### config.mk
export PLATFORM = ihp-sg13g2
export DESIGN_NAME = ifetch
export DESIGN_NICKNAME = d
export VERILOG_FILES = /design/src/rtl/ifetch_pkg.sv /design/src/rtl/ifetch_instruction_memory.sv /design/src/rtl/ifetch.sv
export SDC_FILE = /design/constraint.sdc
export NUM_CORES = 2
export LEC_CHECK = 0
export BUFFER_PORTS_ARGS = -buffer_cell sg13g2_buf_2
export CAP_MARGIN = 20
export CORE_MARGIN = 20
export CORE_UTILIZATION = 60
export CTS_BUF_LIST = sg13g2_buf_4
export CTS_CLUSTER_DIAMETER = 30
export DETAILED_ROUTE_END_ITERATION = 16
export PLACE_DENSITY = 0.8
export SLEW_MARGIN = 10
export SYNTH_ARGS = -nofsm -noshare
export SYNTH_HDL_FRONTEND = slang
export SYNTH_SLANG_ARGS = --single-unit
### constraint.sdc
create_clock -name i_clk -period 2.69 [get_ports i_clk]
set_input_delay 0.269 -clock i_clk [delete_from_list [all_inputs] [get_ports i_clk]]
set_output_delay 0.269 -clock i_clk [all_outputs]
set_load 0.01 [all_outputs]
### src/rtl/ifetch_pkg.sv
// Shared instruction codes for the fetch stage: NOP/HALT words and the HALT opcode.
package ifetch_pkg;

  localparam logic [31:0] NOP_WORD    = 32'h0000_0000;
  localparam logic [31:0] HALT_WORD   = 32'hFFFF_FFFF;
  localparam logic [5:0]  HALT_OPCODE = 6'h3F;

  // Word index addressed by a byte PC; the two low bits are ignored.
  function automatic logic [31:0] word_index(input logic [31:0] pc, input int unsigned depth);
    return (pc >> 2) % depth;
  endfunction

endpackage

### src/rtl/ifetch_instruction_memory.sv
// Debug-loadable instruction memory: append-only writes through a pointer, one-cycle clear to
// NOP, full/empty flags and asynchronous read.
module ifetch_instruction_memory
  import ifetch_pkg::*;
#(
  parameter int unsigned Depth = 64,
  parameter int unsigned Width = 32,
  localparam int unsigned AddrW = $clog2(Depth)
) (
  input  logic             clk_i,
  input  logic             rst_i,
  input  logic             clear_i,
  input  logic             wr_en_i,
  input  logic [Width-1:0] wr_data_i,
  input  logic [AddrW-1:0] rd_addr_i,
  output logic [Width-1:0] rd_data_o,
  output logic             full_o,
  output logic             empty_o
);

  logic [Width-1:0] mem_q [Depth];
  logic [AddrW:0]   wcnt_q, wcnt_d;
  logic             wr_accept;

  assign full_o    = (wcnt_q == (AddrW + 1)'(Depth));
  assign empty_o   = (wcnt_q == '0);
  assign wr_accept = wr_en_i & ~full_o & ~clear_i;
  assign rd_data_o = mem_q[rd_addr_i];

  always_comb begin
    wcnt_d = wcnt_q;
    if (clear_i) begin
      wcnt_d = '0;
    end else if (wr_accept) begin
      wcnt_d = wcnt_q + 1'b1;
    end
  end

  always_ff @(posedge clk_i) begin
    if (rst_i) begin
      wcnt_q <= '0;
    end else begin
      wcnt_q <= wcnt_d;
    end
  end

  // Contents survive reset; only clear or an accepted append touches the array.
  always_ff @(posedge clk_i) begin
    if (!rst_i) begin
      if (clear_i) begin
        for (int unsigned i = 0; i < Depth; i++) begin
          mem_q[i] <= Width'(NOP_WORD);
        end
      end else if (wr_accept) begin
        mem_q[wcnt_q[AddrW-1:0]] <= wr_data_i;
      end
    end
  end

endmodule

### src/rtl/ifetch.sv
// MIPS instruction-fetch stage: PC, next-PC mux, IF/ID register and optional halt detection.
// Define IFETCH_HALT_DETECT_EN to make a fetched HALT word freeze the stage until reset.
module ifetch
  import ifetch_pkg::*;
#(
  parameter int unsigned PC_SIZE           = 32,
  parameter int unsigned BUS_SIZE          = 32,
  parameter int unsigned MEM_SIZE_IN_WORDS = 64
) (
  input  logic                i_clk,
  input  logic                i_reset,
  input  logic                i_enable,
  input  logic                i_stall,
  input  logic                i_next_pc_src,
  input  logic [PC_SIZE-1:0]  i_next_not_seq_pc,
  input  logic                i_instr_wr_enable,
  input  logic [BUS_SIZE-1:0] i_instr_wr_data,
  input  logic                i_clear_mem,
  output logic [BUS_SIZE-1:0] o_instruction,
  output logic [PC_SIZE-1:0]  o_next_seq_pc,
  output logic                o_halt,
  output logic                o_mem_full,
  output logic                o_mem_empty
);

  localparam int unsigned AddrW = $clog2(MEM_SIZE_IN_WORDS);

  logic [PC_SIZE-1:0]  pc_q, pc_d, pc_plus4;
  logic [BUS_SIZE-1:0] instr_q, instr_d, fetch_word;
  logic [PC_SIZE-1:0]  seq_q, seq_d;
  logic                adv, hit_halt, halted;

  ifetch_instruction_memory #(
    .Depth(MEM_SIZE_IN_WORDS),
    .Width(BUS_SIZE)
  ) u_imem (
    .clk_i    (i_clk),
    .rst_i    (i_reset),
    .clear_i  (i_clear_mem),
    .wr_en_i  (i_instr_wr_enable),
    .wr_data_i(i_instr_wr_data),
    .rd_addr_i(pc_q[AddrW+1:2]),
    .rd_data_o(fetch_word),
    .full_o   (o_mem_full),
    .empty_o  (o_mem_empty)
  );

  assign pc_plus4 = pc_q + PC_SIZE'(4);
  assign adv      = i_enable & ~i_stall & ~halted;

`ifdef IFETCH_HALT_DETECT_EN
  logic halted_q;

  assign hit_halt = (fetch_word == BUS_SIZE'(HALT_WORD));
  assign halted   = halted_q;

  always_ff @(posedge i_clk) begin
    if (i_reset) begin
      halted_q <= 1'b0;
    end else if (adv && hit_halt) begin
      halted_q <= 1'b1;
    end
  end
`else
  assign hit_halt = 1'b0;
  assign halted   = 1'b0;
`endif

  assign o_halt = halted;

  // A redirect only steers the PC; the word already fetched is latched as the delay slot.
  always_comb begin
    pc_d    = pc_q;
    instr_d = instr_q;
    seq_d   = seq_q;
    if (adv) begin
      instr_d = fetch_word;
      seq_d   = pc_plus4;
      if (!hit_halt) begin
        pc_d = i_next_pc_src ? i_next_not_seq_pc : pc_plus4;
      end
    end
  end

  always_ff @(posedge i_clk) begin
    if (i_reset) begin
      pc_q    <= '0;
      instr_q <= BUS_SIZE'(NOP_WORD);
      seq_q   <= '0;
    end else begin
      pc_q    <= pc_d;
      instr_q <= instr_d;
      seq_q   <= seq_d;
    end
  end

  assign o_instruction = instr_q;
  assign o_next_seq_pc = seq_q;

endmodule
# == After elaboration in Yosys (flattened, before gate mapping) ==
# Memories as Yosys holds them, arrays and structs flattened. A register that Yosys moved wholly into a read port is not among the register bits.
# Index checks and enable logic that the tools add are counted.
# Widths: inputs -> output; s select.
# word_totals
latchBits,0
inputBits,71
romBits,0
ramBits,2048
n_memories,1
regBits,71
# classes
n_mux,11
eq_ne,1
n_addsub,2
div_mod_pow,0
mul,0
bitwise,6
shifts,0
n_lt_le_gt_ge,0
n_reduce_logical,3
# memory_table
memory,words,word_bits,rd,rd_ports_with_merged_regs,write_ports,line_no,text
u_imem.mem_q,64,32,1,1,64,ifetch_instruction_memory.sv:21,logic [Width-1:0] mem_q [Depth];
# op_table
op,count
$mux 32,2
$add 32x3->32 const B,1
$reduce_or 32->1,1
$mux 1,8
$add 7x1->7 const B,1
$eq 7x7->1 const B,1
$logic_not 7->1,1
$mux 6,1
$and 1x1->1,3
$not 1->1,3
$reduce_or 2->1,1

# == Logic depth before layout (Yosys ltp) ==
# depth
depth_word,10
ltp_mapped,11
depth_no_buf,6

# == Modules after synthesis ==
# Synthesis repeated with hierarchy kept, for this count alone.
# unflattened
hier_cells,11157
hier_area_um2,203349.7
# by_module_without_submodules
mod,seq_area_each_um2,n_inst,area_each_um2,cells_per_inst
ifetch_instruction_memory,100672.0,1,193398.1,10530
ifetch,4702.9,1,9951.6,627

# == Worst setup path after synthesis ==
# OpenSTA, ideal clock, no wires.
# synth_timing
kind,register -> register
start,register pc_q[24]
end,register pc_q[31]
path_stages_with_launch,9
t_required_ps,2552
setup_slack_ps,1218
t_arrival_ps,1334
synth_period_minus_slack_ps,1472
setup_time_ps,138
path_cell_list,dfrbpq_1 buf_16 and3_2 nand4_1 nor4_2 buf_8 nand4_1 mux2_1 a221oi_1
# synth_between
elab_chain_len,2
# synth_lines
item,line_no,text
start: declaration,ifetch.sv:28,"logic [PC_SIZE-1:0] pc_q, pc_d, pc_plus4;"
start signal: assignment,ifetch.sv:91,pc_q <= pc_d;
$add 32x3->32,ifetch.sv:48,assign pc_plus4 = pc_q + PC_SIZE'(4);
$mux 32,ifetch.sv:80,pc_d = i_next_pc_src ? i_next_not_seq_pc : pc_plus4;
# No other way between the ends.
# A chain may end at the register's enable or synchronous reset.

# == Worst setup path in the final report ==
# layout_timing
start,register pc_q[2]
end,register pc_q[15]
# Same word-level chain as after synthesis.

==> results.toml <==
[outcome]
status = "complete, but fails checks"
violations = "fanout limit"

[synth]
synth.area.top_cells = "dfrbpq_1 (52%), nand2_1 (15%), o21ai_1 (10%)"
seq_area_frac_synth_pct = 52.5
synth_ff_type = "dfrbpq_1"
ys_ff_latch = 2151
yosys_warnings = 1
synth_area_um2 = 201000
yosysTopAreaCell = "dfrbpq_1"
synth_cells = 11300
ys_types = 41
syn_avg_cell_area_um2 = 17.8
yosysTopAreaCellShare_pct = 52.5

[power]
switching_share_pct = 17.7
power_density_nw_per_um2 = 292
clockPowerShare_pct = 31.5
fin_total_pwr_mw = 68.3
seqPwrFrac_pct = 63.6
pwr-share-comb_pct = 4.9
ir_worst_vdd_mv = 17.6
p_leak_nw = 7420
intPower_mw = 56.2
power.net_switching_mw = 12.1

[min_path]
hold_path.class = "in -> reg"

[finish]
n_fill_cell = 14600
nets = 15100
seq_area_um2 = 105000
syn2layout_area_growth_pct = 16.7
multi_input_area_um2 = 80000
drive_gt1_share_pct = 10.2

[routing]
dr_wl_metal3_um = 203000
wl_metal2_um = 238000
wl_per_cell_um = 31.5
routed_wl_um = 486000
drc = 0
dr.pass1.iters = 5
viasPerCell = 6.18
ant_nets = 0
vias = 95600
wl_metal4_um = 44500
dr.first_iter.drc_count = 8042

[worst_setup_path]
worstSetupPathType = "reg -> reg"
cp_slowest_cell = "dlygate4sd3_1"
worstSetupStartpointType = "flip-flop"
path_max_fanout = 8
worstPathRequired_ps = 3340
max_stage_delay_ps = 400
cp-end-kind = "flip-flop"
cpMostUsedCell = "dlygate4sd3_1"
arrival_ps = 3240
path_cells = "buf_8 > buf_1 > nand4_1 > buf_2 > or4_1 > nor4_1 > a21o_1 > dlygate4sd3_1 > a22oi_1 > dlygate4sd3_1 > nor2_1"

[grt]
grt_pass1_wl_um = 711000
use_metal2_pct = 38.9
track_usage_pct = 15.8
grt_max_degree = 17
grt_use_metal3_pct = 24.0
top_usage_layer = "Metal2"
grt_util_metal4_pct = 1.81
antenna_found_initial = 21
first_global_vias = 90900
grt-ovfl-total = 0

[clock_tree]
clock_latency_ps = 780
clock_sinks = 2151
clkTransAtPathRegs_ps = 40
cts.path.max_buffers = 4
htree_levels = 7
numCtsBuffers = 700
cts-root-buf = "buf_4"
tritoncts = "done"

[sta]
hold_violations = 0
drv_fanout = 2
worst_pin_slew_ps = 963
tns_ps = 0
slew_headroom_pct = 61.6
finClkSkew_ps = 35.2
period_minus_slack_ps = 2590
maxSlewViolCount = 0
finalSetupViolations = 0
period_share_pct = 96.4
fmax_mhz = 386

[floorplanning]
die-area_um2 = 383000
die_h_um = 619
die_w_um = 619
rows = 152
coreArea_um2 = 332000
nWellTaps = 0
io_pins = 138
initial_core_util_pct = 60.5

[placement]
dp_hpwl_um = 376000
gp_congestion = 0.502
io_buffers = 136

[flow_run]
drv_cap = 0
==> registers in the layout, indices dropped and copies added, names as in the netlist <==
| register | flops |
|---|---|
| pc_q | 32 |
| o_next_seq_pc | 32 |
| u_imem.wcnt_q | 7 |
| u_imem.mem_q | 2048 |
| o_instruction | 32 |
==> metrics by stage <==
stage                     std cells  setup slack (ps)  instance area [um^2]  hold WS [ps]  utilization [%]
after global routing          15500             -42.0                234000          2.54             70.6
after floorplan               13400              1220                216000           272                -
after global placement        14200               103                218000           280             65.7
after CTS                     15400              8.82                234000          1.69             70.5
final                         15500              96.5                234000           153             70.6
after detailed placement      14200               156                218000           284             65.7
==> synthesized netlist by cell type (2+ instances only) <==
| master | n |
|---|---|
| nor4_1 | 14 |
| and4_1 | 4 |
| buf_2 | 221 |
| a22oi_1 | 52 |
| dfrbpq_1 | 2151 |
| nor2b_1 | 29 |
| a21o_1 | 13 |
| xor2_1 | 11 |
| buf_4 | 310 |
| buf_16 | 9 |
| nand2_1 | 4164 |
| xnor2_1 | 25 |
| and2_1 | 18 |
| mux2_1 | 172 |
| nand3b_1 | 5 |
| mux4_1 | 496 |
| a221oi_1 | 25 |
| inv_1 | 18 |
| buf_1 | 517 |
| nand4_1 | 31 |
| inv_2 | 2 |
| nor2_2 | 21 |
| buf_8 | 197 |
| a21oi_1 | 67 |
| or2_1 | 9 |
| nor3_2 | 3 |
| or4_1 | 37 |
| nand2b_1 | 51 |
| nor4_2 | 5 |
| o21ai_1 | 2218 |
| nor3_1 | 61 |
| nand3_1 | 27 |
| nor2_1 | 280 |
==> final timing paths <==
path / startpoint / to / slack (ps) / cells after the start
setup reg to reg: pc_q[2] / pc_q[15] / 100 / 11
setup / recovery: pc_q[2] / pc_q[15] / 100 / 11
hold reg to reg: u_imem.mem_q[51][22] / u_imem.mem_q[51][22] / 290 / 2
hold / removal: i_enable / o_instruction[8] / 150 / 7
==> power by group through the flow <==
| stage | registers, mW | clock network [mW] | logic (mW) |
|---|---|---|---|
| finish | 43.4 | 21.5 | 3.38 |
| global route | 43.4 | 22.8 | 3.59 |
| CTS | 43.4 | 21.1 | 3.25 |
| detailed placement | 43.9 | 0 | 3.15 |
| global placement | 43.9 | 0 | 3.11 |
| floorplan | 43.9 | 0 | 2.30 |
==> cells by family (layout without fill, tap and decap cells) <==
group	count (synthesis)	count (layout)	share of synthesized area (%)
buffers and inverters	1275	3306	7.69
multiplexers	668	668	11.0
XOR/XNOR	36	36	0.260
other	2	2157	0.00723
AND/OR/NAND/NOR	4764	4764	17.7
flip-flops	2151	2151	52.5
AO/OA/AOI/OAI	2375	2375	10.9
==> routing by layer <==
metal,vias to the layer above,share of wire (%)
Metal3,4922,42
Metal2,44700,49
Metal4,96,9.2
Metal1,45800,-
Metal5,-,0.22
==> cells in the final DEF, fill, tap and decap left out, drive strengths merged, types with 10 or more instances in the layout <==
cell,count
nor3,64
a221oi,25
nand2b,51
or2,10
or4,37
nor2b,29
xnor2,25
nor4,19
o21ai,2218
inv,394
buf,2812
dlygate4sd3,100
nand2,4165
mux4,496
a21o,13
dfrbpq,2151
and2,18
nand3,27
xor2,11
nor2,301
a22oi,52
tiehi,2151
nand4,31
a21oi,67
mux2,172
==> worst max-delay path, delay by kind of cell (launching register included) <==
family                 cells  cell delay [ps]
AO/OA/AOI/OAI              2              210
buffers and inverters      5             1310
AND/OR/NAND/NOR            4              650
flip-flops                 1              320
==> repair_timing <==
action,in CTS,in global routing
endpoints found under the setup margin,0,8
hold endpoints to repair,824,17
hold buffers,95,5
setup buffers,0,8
gates resized for setup,0,2
==> layout make-up <==
cell class	instances	area share (%)
repair buffers	2127	8.05
flip-flops and latches	2151	45.0
multi-input cells	7843	34.1
inverters	21	0.0527
diodes	5	0.0116
clock inverters	373	1.23
clock buffers	785	4.86
tie cells	2152	6.67
No activity file was read; power rests on OpenSTA's default activity.
